==> src/rtl/regfile_sequencer.sv <==
// Command-driven initiator for the 8x16 register file: sequences LOADI/MOV/SWAP/READ
// into regfile read/write port activity and returns READ results over a valid/ready channel.
module regfile_sequencer #(
  parameter int unsigned DATA_W = 16,
  parameter int unsigned ADDR_W = 3
) (
  input  logic              clk,
  input  logic              rst_n,
  input  logic              cmd_valid,
  output logic              cmd_ready,
  input  logic [1:0]        cmd_op,
  input  logic [ADDR_W-1:0] cmd_rd,
  input  logic [ADDR_W-1:0] cmd_rs,
  input  logic [DATA_W-1:0] cmd_imm,
  output logic              rsp_valid,
  input  logic              rsp_ready,
  output logic [DATA_W-1:0] rsp_data,
  output logic              done,
  output logic [DATA_W-1:0] rf_data_in,
  output logic [ADDR_W-1:0] rf_writenum,
  output logic              rf_write,
  output logic [ADDR_W-1:0] rf_readnum,
  input  logic [DATA_W-1:0] rf_data_out
);

  localparam logic [1:0] OP_LOADI = 2'b00;
  localparam logic [1:0] OP_MOV   = 2'b01;
  localparam logic [1:0] OP_SWAP  = 2'b10;
  localparam logic [1:0] OP_READ  = 2'b11;

  typedef enum logic [2:0] {IDLE, RD_S, RD_D, WR_A, WR_B, RESP} state_e;

  state_e              state_q, state_d;
  logic [1:0]          op_q, op_d;
  logic [ADDR_W-1:0]   rd_q, rd_d, rs_q, rs_d;
  logic [DATA_W-1:0]   imm_q, imm_d, tmp_a_q, tmp_a_d, tmp_b_q, tmp_b_d;
  logic                rsp_valid_q, rsp_valid_d, done_q, done_d, rf_write_q, rf_write_d;
  logic [DATA_W-1:0]   rsp_data_q, rsp_data_d, rf_data_in_q, rf_data_in_d;
  logic [ADDR_W-1:0]   rf_writenum_q, rf_writenum_d, rf_readnum_q, rf_readnum_d;
  logic                accept;

  assign cmd_ready   = (state_q == IDLE) & rst_n;
  assign accept      = cmd_valid & cmd_ready;
  assign rsp_valid   = rsp_valid_q;
  assign rsp_data    = rsp_data_q;
  assign done        = done_q;
  assign rf_data_in  = rf_data_in_q;
  assign rf_writenum = rf_writenum_q;
  assign rf_write    = rf_write_q;
  assign rf_readnum  = rf_readnum_q;

  // Next state plus port values for the state being entered, so every port is a flop.
  always_comb begin
    state_d       = state_q;
    op_d          = op_q;
    rd_d          = rd_q;
    rs_d          = rs_q;
    imm_d         = imm_q;
    tmp_a_d       = tmp_a_q;
    tmp_b_d       = tmp_b_q;
    done_d        = 1'b0;
    rsp_data_d    = rsp_data_q;
    rf_data_in_d  = rf_data_in_q;
    rf_writenum_d = rf_writenum_q;

    case (state_q)
      IDLE: begin
        if (accept) begin
          op_d    = cmd_op;
          rd_d    = cmd_rd;
          rs_d    = cmd_rs;
          imm_d   = cmd_imm;
          state_d = (cmd_op == OP_LOADI) ? WR_A : RD_S;
        end
      end
      RD_S: begin
        tmp_a_d = rf_data_out;
        case (op_q)
          OP_MOV:  state_d = WR_A;
          OP_SWAP: state_d = RD_D;
          OP_READ: state_d = RESP;
          default: state_d = IDLE;
        endcase
      end
      RD_D: begin
        tmp_b_d = rf_data_out;
        state_d = WR_A;
      end
      WR_A: begin
        if (op_q == OP_SWAP) begin
          state_d = WR_B;
        end else begin
          state_d = IDLE;
          done_d  = 1'b1;
        end
      end
      WR_B: begin
        state_d = IDLE;
        done_d  = 1'b1;
      end
      RESP: begin
        if (rsp_ready) begin
          state_d = IDLE;
          done_d  = 1'b1;
        end
      end
      default: state_d = IDLE;
    endcase

    rf_write_d   = (state_d == WR_A) || (state_d == WR_B);
    rsp_valid_d  = (state_d == RESP);
    rf_readnum_d = (state_d == RD_D) ? rd_d : rs_d;
    if (state_d == WR_A) begin
      rf_writenum_d = rd_d;
      rf_data_in_d  = (op_d == OP_LOADI) ? imm_d : tmp_a_d;
    end else if (state_d == WR_B) begin
      rf_writenum_d = rs_d;
      rf_data_in_d  = tmp_b_d;
    end
    if (state_d == RESP) rsp_data_d = tmp_a_d;
  end

  always_ff @(posedge clk or negedge rst_n) begin
    if (!rst_n) begin
      state_q       <= IDLE;
      op_q          <= 2'b00;
      rd_q          <= '0;
      rs_q          <= '0;
      imm_q         <= '0;
      tmp_a_q       <= '0;
      tmp_b_q       <= '0;
      rsp_valid_q   <= 1'b0;
      rsp_data_q    <= '0;
      done_q        <= 1'b0;
      rf_write_q    <= 1'b0;
      rf_writenum_q <= '0;
      rf_readnum_q  <= '0;
      rf_data_in_q  <= '0;
    end else begin
      state_q       <= state_d;
      op_q          <= op_d;
      rd_q          <= rd_d;
      rs_q          <= rs_d;
      imm_q         <= imm_d;
      tmp_a_q       <= tmp_a_d;
      tmp_b_q       <= tmp_b_d;
      rsp_valid_q   <= rsp_valid_d;
      rsp_data_q    <= rsp_data_d;
      done_q        <= done_d;
      rf_write_q    <= rf_write_d;
      rf_writenum_q <= rf_writenum_d;
      rf_readnum_q  <= rf_readnum_d;
      rf_data_in_q  <= rf_data_in_d;
    end
  end

endmodule

==> config.mk <==
export PLATFORM = asap7
export DESIGN_NAME = regfile_sequencer
export DESIGN_NICKNAME = d
export VERILOG_FILES = /design/src/rtl/regfile_sequencer.sv
export SDC_FILE = /design/constraint.sdc
export NUM_CORES = 1
export LEC_CHECK = 0
export ABC_AREA = 1
export CORE_ASPECT_RATIO = 0.8
export CORE_MARGIN = 1
export CORE_UTILIZATION = 60
export CORNER = TC
export DETAILED_ROUTE_END_ITERATION = 10
export DONT_BUFFER_PORTS = 1
export PLACE_DENSITY = 0.78
export SYNTH_ARGS = -nofsm -noshare
export SYNTH_HDL_FRONTEND = slang
export SYNTH_SLANG_ARGS = --single-unit
==> constraint.sdc <==
# times in ps, capacitances in fF
create_clock -name clk -period 650 [get_ports clk]
set_input_delay 97.5 -clock clk [delete_from_list [all_inputs] [get_ports clk]]
set_output_delay 97.5 -clock clk [all_outputs]
set_load 2 [all_outputs]
Word-level counts from Yosys, hierarchy flattened
Index checks and enable logic that the tools add are counted.
W data, S select, Z words.

operators by class
  equal/unequal tests = 12
  muxes and demuxes = 25
  bitwise operators = 2
  reductions and logical operators = 5

operators with widths
  operator              number
  $mux W16              7
  $mux W3               10
  $pmux W3 S5           1
  $eq A3 B2 Y1 const B  4
  $eq A3 B3 Y1 const B  4
  $pmux W3 S3           1
  $mux W2               3
  $eq A2 B2 Y1 const B  2
  $logic_not A2 Y1      2
  $eq A3 B1 Y1 const B  1
  $logic_not A3 Y1      1
  $pmux W1 S3           1
  $and A1 B1 Y1         2
  $eq A2 B1 Y1 const B  1
  $mux W1               2
  $reduce_bool A2 Y1    1
  $logic_or A1 B1 Y1    1

word-level totals
  register bits after elaboration = 100
  input port bits = 44
  word-level logic and storage cells = 58

Logic depth before layout (Yosys ltp)
Gate-level depths: netlist of the first run.

  word-level depth = 8
  depth in mapped cells = 10

Least setup slack after synthesis of the first run
No wires, ideal clock.

  path kind = in2reg
  start point = input port rst_n
  end point = register rf_data_in_q[10], in the netlist rf_data_in[10]
  arrival = 311.6 ps
  setup slack = 314.8 ps
  stages = 10
  path through = NAND2x1 -> INVx1 -> NAND2x2 -> OAI21x1 -> NAND2x2 -> INVx3 -> BUFx3 -> AOI21x1 -> OAI21x1 -> AOI21x1

between the ends
  cells in the longest elaborated chain, start to end = 7

RTL lines
  what                                                              RTL line  source
  start, declared                                                   8         input logic rst_n,
  $and A1 B1 Y1 *                                                   42        assign cmd_ready = (state_q == IDLE) & rst_n;
  $and A1 B1 Y1 *                                                   43        assign accept = cmd_valid & cmd_ready;
  parallel branches: the longest is 5 deep, another holds $mux W16  -
  end signal, assigned                                              153       rf_data_in_q <= rf_data_in_d;
  end, declared                                                     38        logic [DATA_W-1:0] rsp_data_q, rsp_data_d, rf_data_in_q, rf_data_in_d;

Every way passes the cells marked *.
A chain may end at the register's enable or synchronous reset.

Worst setup path after layout of the first run
  start point = register state_q[2]
  end point = register rf_writenum_q[2], in the netlist rf_writenum[2]

between the ends
  cells in the longest elaborated chain, start to end = 7

RTL lines
  what                                           RTL line  source
  start, declared                                33        state_e state_q, state_d;
  start signal, assigned                         140       state_q <= state_d;
  $logic_not A3 Y1                               42, 66
  $and A1 B1 Y1                                  42
  $and A1 B1 Y1                                  43
  $mux W3                                        68        if (accept) begin
  $pmux W3 S5 or $mux W3 (tied branches)         66        case (state_q)
  $eq A3 B2 Y1 (tied with other cells)           113       if (state_d == WR_A) begin
  $mux W3 or $reduce_bool A2 Y1 (tied branches)  -
  end signal, assigned                           151       rf_writenum_q <= rf_writenum_d;
  end, declared                                  39        logic [ADDR_W-1:0] rf_writenum_q, rf_writenum_d, rf_readnum_q, rf_readnum_d;

Parallel ways exist; a longest one is shown, timed or not. The select of a mux whose other input is x is not followed.

==> results.yml, run 1 <==
timing:
  max_freq_mhz: 2040
  timing.final.crit_share_pct: 75.6
  finalSetupViolCount: 0
  hold_violation_count_in_the_final_report: 0
  timing.slew.headroom_pct: 35.6
  finalSetupTns_ps: 0
  timing.final.crit_period_ps: 491
  rsz0062_at_grt: "no"
  finalClockSkew_ps: 4.70
  finalMaxSlewViolations: 0
  setup_ws_ps: 159
  timing_worst_slew_pin_value_ps: 206
finish:
  antenna_cells: 0
  post_route_cells_drive_above_1_share_pct: 8.89
  syn2layout_area_growth_pct: 7.35
  layout_commonest_cell: "INVx1_ASAP7_75t_R"
  final_core_utilization_pct: 66.8
  final_nets: 680
  most_frequent_cells_in_the_layout: "INVx1_ASAP7_75t_R (107), DFFASRHQNx1_ASAP7_75t_R (100), TIEHIx1_ASAP7_75t_R (100)"
clock_tree:
  tritoncts.num_buffers: 9
  maximum_root_to_sink_buffer_count: 2
  clock_tree.htree_level_count: 3
  numClockSinks: 100
  cts_tree: "built"
  clk_pin_slew_worst_paths_ps: 29
  worstSkewPairLatency_ps: 67
  clk_root_buffer_cell: "BUFx4_ASAP7_75t_R"
  post-cts-setup-buffers: 0
yosys:
  synth_compound_area_share_pct: 21.4
  yosysTopAreaCell: "DFFASRHQNx1_ASAP7_75t_R"
  synth_seq_area_share_pct: 47.7
  synth_cell_types: 25
  synth.top_cell.area_share_pct: 47.7
  top_post_synthesis_cells_by_area: "DFFASRHQNx1_ASAP7_75t_R (48%), OAI21x1_ASAP7_75t_R (8.1%), NAND2x1_ASAP7_75t_R (6.9%)"
  synthSimpleGateAreaFrac_pct: 21.0
  postSynthRegisterBits: 100
  post_synthesis_xor_xnor_area_fraction_pct: 0.202
  yosysWarningCount: 1
  synthesis.area_um2: 79.5
  postSynthCellCount: 551
  synth_comb_area_leader: "compound AO/OA/AOI/OAI gates"
  postSynthAreaPerCell_um2: 0.144
  synthAdderAreaFrac_pct: 0
grt:
  track_usage_pct: 9.58
  grt_pass1_wl_mm: 2.22
  grt_pass1_vias: 4269
  largest_net_degree_at_the_start_of_global_routing: 102
  global_route.overflow_total: 0
placed_design:
  dpl_worst_slack_ps: 164
  io_buffer_count: 0
  gpl.final_weighted_congestion: 0.554
  detailedPlacementHpwl_mm: 1.04
setup_path:
  critPathRequiredTime_ps: 713
  timing.critical_path.to_type: "flop"
  timing.critical_path.from_type: "flop"
  worstPathMaxFanout: 34
  worst-r2r-setup-slack_ps: 159
  critical_path.reg2reg.endpoint: "rf_writenum[2]$_DFFE_PN0P_"
  reg2regPathDepth: 9
  critical_path_arrival_ps: 554
  r2r_start: "state_q[2]$_DFF_PN0_"
  setup.worst_path.class: "reg2reg"
drt:
  avgViaCountPerCell: 6.73
  dr.pass1.iters: 3
  routed-via-count: 4809
  detailedRoute.firstIterationViolations: 167
  drc: 0
  wl_per_cell_um: 1.93
  drt.antenna.violating_nets: 0
  routed_wirelength_mm: 1.38
die:
  dieHeight_um: 12.3
  design.die.area_um2: 183
  floorplan.rows: 37
  initial_utilization_pct: 62.2
  top_level_ports: 86
  floorplan.core_area_um2: 128
  die_w_um: 14.9
pwr:
  power_density_nw_per_um2: 11200
  fin_total_pwr_uw: 961
  power.static_leakage_uw: 0.0474
  ir_worst_vdd_mv: 2.89
worst_hold_path:
  hold_class: "in2async"
job:
  timing.max_cap.violations: 0
run_status:
  outcome: "completed"
-- synth_stat cells --
cell type / n
OR4x1_ASAP7_75t_R: 1
OR3x1_ASAP7_75t_R: 1
NAND2x1_ASAP7_75t_R: 63
NOR2x1_ASAP7_75t_R: 45
AO32x1_ASAP7_75t_R: 1
NOR3x1_ASAP7_75t_R: 16
XNOR2x2_ASAP7_75t_R: 1
NOR2x2_ASAP7_75t_R: 3
AOI21x1_ASAP7_75t_R: 36
INVx2_ASAP7_75t_R: 3
BUFx2_ASAP7_75t_R: 23
INVx1_ASAP7_75t_R: 107
NAND3x1_ASAP7_75t_R: 19
OAI22x1_ASAP7_75t_R: 16
DFFASRHQNx1_ASAP7_75t_R: 100
AO21x1_ASAP7_75t_R: 23
BUFx3_ASAP7_75t_R: 4
OAI21x1_ASAP7_75t_R: 55
BUFx6f_ASAP7_75t_R: 5
INVx3_ASAP7_75t_R: 1
OA21x2_ASAP7_75t_R: 19
NAND2x2_ASAP7_75t_R: 6
AND2x2_ASAP7_75t_R: 1
TIEHIx1_ASAP7_75t_R: 1
AND3x1_ASAP7_75t_R: 1
-- worst max-delay path: stages, from the launching register on --
cell	delay, ps
DFFASRHQNx1_ASAP7_75t_R	77
INVx1_ASAP7_75t_R	28
OR3x1_ASAP7_75t_R	33
BUFx3_ASAP7_75t_R	45
NAND2x2_ASAP7_75t_R	32
NOR2x2_ASAP7_75t_R	56
OAI21x1_ASAP7_75t_R	119
INVx1_ASAP7_75t_R	51
NAND2x1_ASAP7_75t_R	24
NAND2x1_ASAP7_75t_R	11
-- metal layers --
| layer | routed length (um) | vias to the layer above | GRT usage (%) |
|---|---|---|---|
| M6 | 0 | 0 | 0 |
| M7 | 0 | - | 0 |
| M5 | 42 | 0 | 2.11 |
| M1 | - | 1789 | - |
| M4 | 200 | 45 | 4.86 |
| M3 | 610 | 321 | 16.5 |
| M2 | 529 | 2654 | 24.2 |
-- registers in the layout, summed over array words and instances, names as in the netlist, 16 cells and up --
register / cells
rsp_data: 16
tmp_b_q: 16
tmp_a_q: 16
rf_data_in: 16
imm_q: 16
-- final cells by class --
cell class                 count  area [um^2]
clock buffer                  11         1.06
clock inverter                 5        0.452
fill                         682         42.5
inverter                     111         4.93
multi-input combinational    307         33.9
sequential                   100         37.9
tap                           74         2.16
tie                          100         4.37
timing repair buffer           7        0.598
-- how the worst max path moves through the flow --
| stage | start | end | slack (ps) | cells after the start |
|---|---|---|---|---|
| floorplan | rst_n | rf_data_in[10]$_DFFE_PN0P_ | 315 | 10 |
| global placement | state_q[2]$_DFF_PN0_ | rf_writenum[0]$_DFFE_PN0P_ | 173 | 9 |
| detailed placement | state_q[2]$_DFF_PN0_ | rf_writenum[0]$_DFFE_PN0P_ | 164 | 9 |
| CTS | state_q[2]$_DFF_PN0_ | rf_writenum[2]$_DFFE_PN0P_ | 159 | 9 |
| global route | state_q[2]$_DFF_PN0_ | rf_writenum[2]$_DFFE_PN0P_ | 142 | 9 |
| finish | state_q[2]$_DFF_PN0_ | rf_writenum[2]$_DFFE_PN0P_ | 159 | 9 |
-- stage by stage --
step	instances	hold WS [ps]	cell area (um^2)
3_3_place_gp	698	68.0	83.8
6_report	715	7.92	85.4
5_1_grt	715	1.16	85.4
4_1_cts	714	1.77	85.3
3_5_place_dp	698	68.8	83.8
2_1_floorplan	650	66.8	83.9
-- what timing repair did --
item                                   in CTS  in global routing
gates resized for setup                     0                  0
hold buffers                                0                  1
endpoints found under the hold margin       0                  8
-- cell families (layout without fill, tap and decap cells) --
kind of cell	Yosys count	in the layout
XOR/XNOR	1	1
AND/OR/NAND/NOR	156	156
AO/OA/AOI/OAI	150	150
buffers and inverters	143	134
flip-flops	100	100
other	1	100
-- report_power, final --
group	total (uW)	internal, uW	switching (uW)
clock	94.5	32.2	62.3
combinational	518	161	357
sequential	349	311	37.6
total	961	504	457
No activity file was read; power rests on OpenSTA's default activity.
==> run 2, diff against run 1 <==
==> constraint.sdc (replaced) <==
# times in ps, capacitances in fF
create_clock -name clk -period 500 [get_ports clk]
set_input_delay 75 -clock clk [delete_from_list [all_inputs] [get_ports clk]]
set_output_delay 75 -clock clk [all_outputs]
set_load 2 [all_outputs]
==> run 2 against run 1 <==
  * Register-to-register slack worse by 81 ps
  * Flip-flop and latch count unchanged
  * Core utilization up 0.75 points
  * Fmax up 16%
  * Clock power up 40%
  * Wire length up 0.22%
  * Critical path depth unchanged
  * Clock skew up 1.0 ps
  * Clock-buffer cell count down 1
  * Critical path type unchanged
  * Combinational power up 31%
  * Cell area up 1.1%
  * First-iteration DRC count down 35%
  * Critical endpoint is now rf_data_in[6]$_DFFE_PN0P_
==> results.yml, run 2 (same netlist as run 1, synthesis figures left out) <==
run_status:
  outcome: "completed"
die:
  die_w_um: 14.9
  floorplan.rows: 37
  top_level_ports: 86
  floorplan.core_area_um2: 128
  initial_utilization_pct: 62.2
  design.die.area_um2: 183
  dieHeight_um: 12.3
grt:
  grt_pass1_vias: 4459
  track_usage_pct: 9.63
  global_route.overflow_total: 0
  largest_net_degree_at_the_start_of_global_routing: 101
  grt_pass1_wl_mm: 2.25
timing:
  finalSetupTns_ps: 0
  finalSetupViolCount: 0
  timing.final.crit_share_pct: 84.4
  timing.final.crit_period_ps: 422
  max_freq_mhz: 2370
  finalMaxSlewViolations: 0
  timing_worst_slew_pin_value_ps: 227
  timing.slew.headroom_pct: 29.1
  rsz0062_at_grt: "no"
  finalClockSkew_ps: 5.71
  hold_violation_count_in_the_final_report: 0
pwr:
  power_density_nw_per_um2: 14600
  power.static_leakage_uw: 0.0479
  ir_worst_vdd_mv: 4.03
setup_path:
  crit_path_max_incr_delay_ps: 86
  critical_path_arrival_ps: 470
  timing.critical_path.to_type: "flop"
  timing.critical_path.cells: "NAND2x1 -> INVx1 -> NAND2x2 -> OAI21x1 -> NAND2x2 -> INVx3 -> AOI21x1 -> OAI21x1 -> AOI21x1"
  timing.critical_path.from_type: "flop"
  setup.worst_path.class: "reg2reg"
  cpMaxStageDelayCell: "DFFASRHQNx1_ASAP7_75t_R"
  worst-r2r-setup-slack_ps: 78
  critPathRequiredTime_ps: 548
  worstPathMaxFanout: 18
drt:
  drc: 0
  routed_wirelength_mm: 1.39
  avgViaCountPerCell: 6.79
  routed-via-count: 4863
  detailedRoute.firstIterationViolations: 108
  m3_wire_len_um: 625
  wl_per_cell_um: 1.94
  drt.antenna.violating_nets: 0
  dr.pass1.iters: 2
  route.layer.m2.wl_um: 528
  dr.max_layer_used: "M5"
  m4RoutedLength_um: 190
clock_tree:
  clock_tree.htree_level_count: 3
  numClockSinks: 100
  cts_tree: "built"
  post-cts-setup-buffers: 0
  worstSkewPairLatency_ps: 69
  clk_pin_slew_worst_paths_ps: 33
  tritoncts.num_buffers: 9
  maximum_root_to_sink_buffer_count: 2
  clk_root_buffer_cell: "BUFx4_ASAP7_75t_R"
finish:
  post_route_cells_drive_above_1_share_pct: 9.03
  syn2layout_area_growth_pct: 8.56
  antenna_cells: 0
  summed_area_of_non_filler_cells_in_the_final_layout_um2: 86.4
  layout_commonest_cell: "INVx1_ASAP7_75t_R"
  final_nets: 681
  final_core_utilization_pct: 67.5
  most_frequent_cells_in_the_layout: "INVx1_ASAP7_75t_R (107), DFFASRHQNx1_ASAP7_75t_R (100), TIEHIx1_ASAP7_75t_R (100)"
placed_design:
  dpl-instance-area_um2: 83.9
  detailedPlacementHpwl_mm: 1.04
  io_buffer_count: 0
  gpl.final_weighted_congestion: 0.532
job:
  timing.max_cap.violations: 0
worst_hold_path:
  hold_class: "in2async"
run 2: changes by cell type in the layout (fill, tap and decap cells not counted):
cell / change
BUFx2_ASAP7_75t_R: -2
BUFx3_ASAP7_75t_R: +1
BUFx8_ASAP7_75t_R: +1
CKINVDCx5p33_ASAP7_75t_R: +2
CKINVDCx6p67_ASAP7_75t_R: +1
INVx3_ASAP7_75t_R: -2
run 2: final timing paths:
| path | start | to | cells past startpoint |
|---|---|---|---|
| setup reg to reg | state_q[0]$_DFF_PN0_ | rf_data_in[6]$_DFFE_PN0P_ | 9 |
| hold reg to reg | tmp_b_q[4]$_DFF_PN0_ | tmp_b_q[4]$_DFF_PN0_ | 2 |
| min in group clk | rf_data_out[15] | tmp_a_q[15]$_DFF_PN0_ | 2 |
| hold / removal | rst_n | rf_readnum[1]$_DFF_PN0_ | 1 |
| setup / recovery | state_q[0]$_DFF_PN0_ | rf_data_in[6]$_DFFE_PN0P_ | 9 |
| max in group asynchronous | rst_n | rf_data_in[8]$_DFFE_PN0P_ | 1 |
run 2: critical path, delay by kind of cell, from the launching register on:
family                 cells  cell delay, ps
buffers and inverters      2              75
AND/OR/NAND/NOR            3             145
flip-flops                 1              86
AO/OA/AOI/OAI              4              83
run 2: metrics by stage:
step                      cells  total power [uW]  hold slack (ps)  setup WS, ps
final                       716              1260             2.11          77.8
after global routing        716              1320             4.59          60.5
after CTS                   716              1270             8.66          77.1
after detailed placement    699              1140             56.2          75.7
after global placement      699              1120             56.7          81.9
after floorplan             650              1090             53.8           177
run 2: cell type report:
cell class	instances	area, um^2
fill	670	41.5
sequential	100	37.9
multi-input combinational	307	33.9
inverter	111	4.93
tie	100	4.37
tap	74	2.16
clock inverter	6	1.30
clock buffer	10	0.991
timing repair buffer	8	0.787
run 2: metal layers:
metal  global-route usage [%]  vias to the layer above
M7                          0                        -
M6                          0                        0
M5                       2.24                        0
M4                       4.30                       51
M3                       17.4                      331
M2                       23.8                     2690
M1                          -                     1791
run 2: timing repair:
action	in CTS	in global routing
hold buffers	1	0
hold endpoints to repair	100	0
endpoints found under the setup margin	0	0
run 2: power by group:
part | switching (uW) | total, uW | internal (uW) | leakage [uW]
Clock | 88.7 | 132 | 43.2 | 0.00199
Combinational | 469 | 679 | 211 | 0.0280
Sequential | 48.6 | 453 | 404 | 0.0179
Total | 606 | 1260 | 658 | 0.0479
==> run 3, diff against run 2 <==
--- a/config.mk
+++ b/config.mk
@@ -5,10 +5,10 @@
 export SDC_FILE = /design/constraint.sdc
 export NUM_CORES = 1
 export LEC_CHECK = 0
-export ABC_AREA = 1
+export ABC_AREA = 0
 export CORE_ASPECT_RATIO = 0.8
 export CORE_MARGIN = 1
-export CORE_UTILIZATION = 60
+export CORE_UTILIZATION = 57
 export CORNER = TC
 export DETAILED_ROUTE_END_ITERATION = 10
 export DONT_BUFFER_PORTS = 1
==> constraint.sdc (replaced) <==
# times in ps, capacitances in fF
create_clock -name clk -period 360 [get_ports clk]
set_input_delay 54 -clock clk [delete_from_list [all_inputs] [get_ports clk]]
set_output_delay 54 -clock clk [all_outputs]
set_load 2 [all_outputs]
==> run 3 against run 2 <==
  * Synthesized cell count down 12%
  * Via count up 2.5%
  * Cell area down 4.5%
  * Synthesized area down 9.0%
  * Global-route usage up 0.87 points
  * Critical path depth down 4
  * Core utilization down 1.6 points
  * Clock-buffer cell count up 2
  * Fmax up 21%
  * Clock skew down 0.15 ps
  * Cell count down 2.0%
  * Critical endpoint is now rf_data_in[5]$_DFFE_PN0P_
  * Largest cell class unchanged
  * Highest routed layer unchanged
==> results.yml, run 3 <==
run_status:
  outcome: "completed"
finish:
  post_route_cells_drive_above_1_share_pct: 35.4
  most_frequent_cells_in_the_layout: "DFFASRHQNx1_ASAP7_75t_R (100), TIEHIx1_ASAP7_75t_R (100), INVx1_ASAP7_75t_R (65)"
  final_nets: 667
  antenna_cells: 0
  syn2layout_area_growth_pct: 13.9
  summed_area_of_non_filler_cells_in_the_final_layout_um2: 82.5
pwr:
  power_density_nw_per_um2: 22000
  power.static_leakage_uw: 0.0537
  clock_power_share_pct: 10.3
  combinationalPowerShare_pct: 53.4
  internal-power_uw: 1130
  switchingPower_uw: 687
  fin_total_pwr_uw: 1810
  sw_frac_of_total_pct: 37.9
  ir_worst_vdd_mv: 5.79
  seq_power_share_pct: 36.3
placed_design:
  io_buffer_count: 0
  dpl_worst_slack_ps: 22.2
  detailedPlacementHpwl_mm: 1.09
  gpl.final_weighted_congestion: 0.588
  dpl-instance-area_um2: 77.6
setup_path:
  timing.critical_path.from_type: "flop"
  timing.critical_path.to_type: "flop"
  setup.worst_path.class: "reg2reg"
  critical_path_arrival_ps: 399
  worst-r2r-setup-slack_ps: 11
  worstPathMaxFanout: 17
  critPathRequiredTime_ps: 410
clock_tree:
  ctsHoldBuffers: 41
  cts_tree: "built"
  clk_root_buffer_cell: "BUFx4_ASAP7_75t_R"
  worstSkewPairLatency_ps: 68
  clk_pin_slew_worst_paths_ps: 29
  maximum_root_to_sink_buffer_count: 2
  numClockSinks: 100
  tritoncts.num_buffers: 9
  post-cts-setup-buffers: 0
  clock_tree.htree_level_count: 3
timing:
  rsz0062_at_grt: "no"
  max_freq_mhz: 2860
  timing_worst_slew_pin_value_ps: 224
  timing.final.crit_period_ps: 349
  setup_ws_ps: 10.9
  hold_violation_count_in_the_final_report: 0
  finalMaxSlewViolations: 0
  whs_ps: 5.49
  finalClockSkew_ps: 5.56
  timing.final.crit_share_pct: 97.0
  finalSetupViolCount: 0
  timing.slew.headroom_pct: 30.0
  finalSetupTns_ps: 0
yosys:
  postSynthRegisterBits: 100
  synthesis.area_um2: 72.4
  yosysWarningCount: 1
  synth_cell_types: 32
  postSynthCellCount: 487
  netlist_top_cells_count: "DFFASRHQNx1_ASAP7_75t_R (100), INVx1_ASAP7_75t_R (65), OA21x2_ASAP7_75t_R (46), OR2x2_ASAP7_75t_R (40), AO21x1_ASAP7_75t_R (34)"
  synth.top_cell.area_share_pct: 52.3
  async_flop_share_pct: 100
  synth_seq_area_share_pct: 52.3
  postSynthAreaPerCell_um2: 0.149
  synthMostInstantiatedCell: "DFFASRHQNx1_ASAP7_75t_R"
  yosysTopAreaCell: "DFFASRHQNx1_ASAP7_75t_R"
  top_post_synthesis_cells_by_area: "DFFASRHQNx1_ASAP7_75t_R (52%), OA21x2_ASAP7_75t_R (6.5%), OAI21x1_ASAP7_75t_R (5.2%)"
  postSynth.topFlopCell: "DFFASRHQNx1_ASAP7_75t_R"
die:
  floorplan.core_area_um2: 125
  design.die.area_um2: 176
  top_level_ports: 86
  initial_utilization_pct: 57.9
  die_w_um: 14.6
  floorplan.rows: 37
  dieHeight_um: 12.1
drt:
  avgViaCountPerCell: 7.10
  routed_wirelength_mm: 1.49
  detailedRoute.firstIterationViolations: 117
  drc: 0
  dr.pass1.iters: 4
  wl_per_cell_um: 2.13
  drt.antenna.violating_nets: 0
  routed-via-count: 4987
grt:
  track_usage_pct: 10.5
  largest_net_degree_at_the_start_of_global_routing: 101
  grt_pass1_wl_mm: 2.35
  grt_pass1_vias: 4607
  global_route.overflow_total: 0
worst_hold_path:
  hold_class: "in2reg"
job:
  timing.max_cap.violations: 0
run 3: cell count changes after synthesis, sizes merged, moves of 18 or more:
| cell | before | now |
|---|---|---|
| NOR2 | 48 | 3 |
| OR3 | 1 | 32 |
| OA211 | 0 | 20 |
| OAI21 | 55 | 32 |
| NAND2 | 69 | 12 |
| AOI21 | 36 | 3 |
| OA21 | 19 | 46 |
| AND2 | 1 | 32 |
| NAND3 | 19 | 1 |
| OR2 | 0 | 40 |
| INV | 111 | 68 |
run 3: cells by family after synthesis:
family / synth area share, %
AND/OR/NAND/NOR: 18.8
AO/OA/AOI/OAI: 20.5
flip-flops: 52.3
buffers and inverters: 8.09
XOR/XNOR: 0.221
other: 0.0604
run 3: metal layers:
| metal | part of all wire (%) | track usage [%] | routed length [um] |
|---|---|---|---|
| M7 | 0 | 0 | 0 |
| M4 | 14 | 4.22 | 209 |
| M5 | 3.5 | 2.68 | 52 |
| M3 | 50 | 21.2 | 742 |
| M2 | 33 | 23.6 | 489 |
| M6 | 0 | 0 | 0 |
run 3: power groups by stage:
stage,sequential [uW],combinational (uW),clock [uW]
6_report,658,968,187
5_1_grt,666,1010,200
4_1_cts,658,966,190
3_5_place_dp,670,949,0
3_3_place_gp,667,933,0
2_1_floorplan,653,876,0
run 3: area by class of cell:
class,count,area (um^2)
fillers,670,42.7
flip-flops and latches,100,37.9
multi-input cells,287,28.6
repair buffers,57,4.65
tie cells,100,4.37
inverters,68,3.03
well taps,74,2.16
clock buffers,12,1.40
clock inverters,4,0.365
run 3: final timing paths:
| kind | startpoint | to | cells after the start |
|---|---|---|---|
| setup / recovery | state_q[1]$_DFF_PN0_ | rf_data_in[5]$_DFFE_PN0P_ | 5 |
| hold / removal | cmd_imm[5] | imm_q[5]$_DFF_PN0_ | 2 |
| setup reg to reg | state_q[1]$_DFF_PN0_ | rf_data_in[5]$_DFFE_PN0P_ | 5 |
| hold reg to reg | tmp_a_q[5]$_DFF_PN0_ | tmp_a_q[5]$_DFF_PN0_ | 1 |
| max in group asynchronous | rst_n | op_q[0]$_DFF_PN0_ | 2 |
| min in group asynchronous | rst_n | imm_q[10]$_DFF_PN0_ | 2 |
run 3: through the flow:
step                      utilization, %  instances
after detailed placement            62.0        644
after global routing                65.9        702
after global placement              62.0        644
after floorplan                        -        586
after CTS                           65.9        701
final                               65.9        702
run 3: worst max-delay path, cell delays in order (launching register included):
cell and delay [ps]:
DFFASRHQNx1_ASAP7_75t_R 96, AND5x2_ASAP7_75t_R 58, OR3x2_ASAP7_75t_R 64, NAND2x2_ASAP7_75t_R 50, OA211x2_ASAP7_75t_R 39, OA22x2_ASAP7_75t_R 23
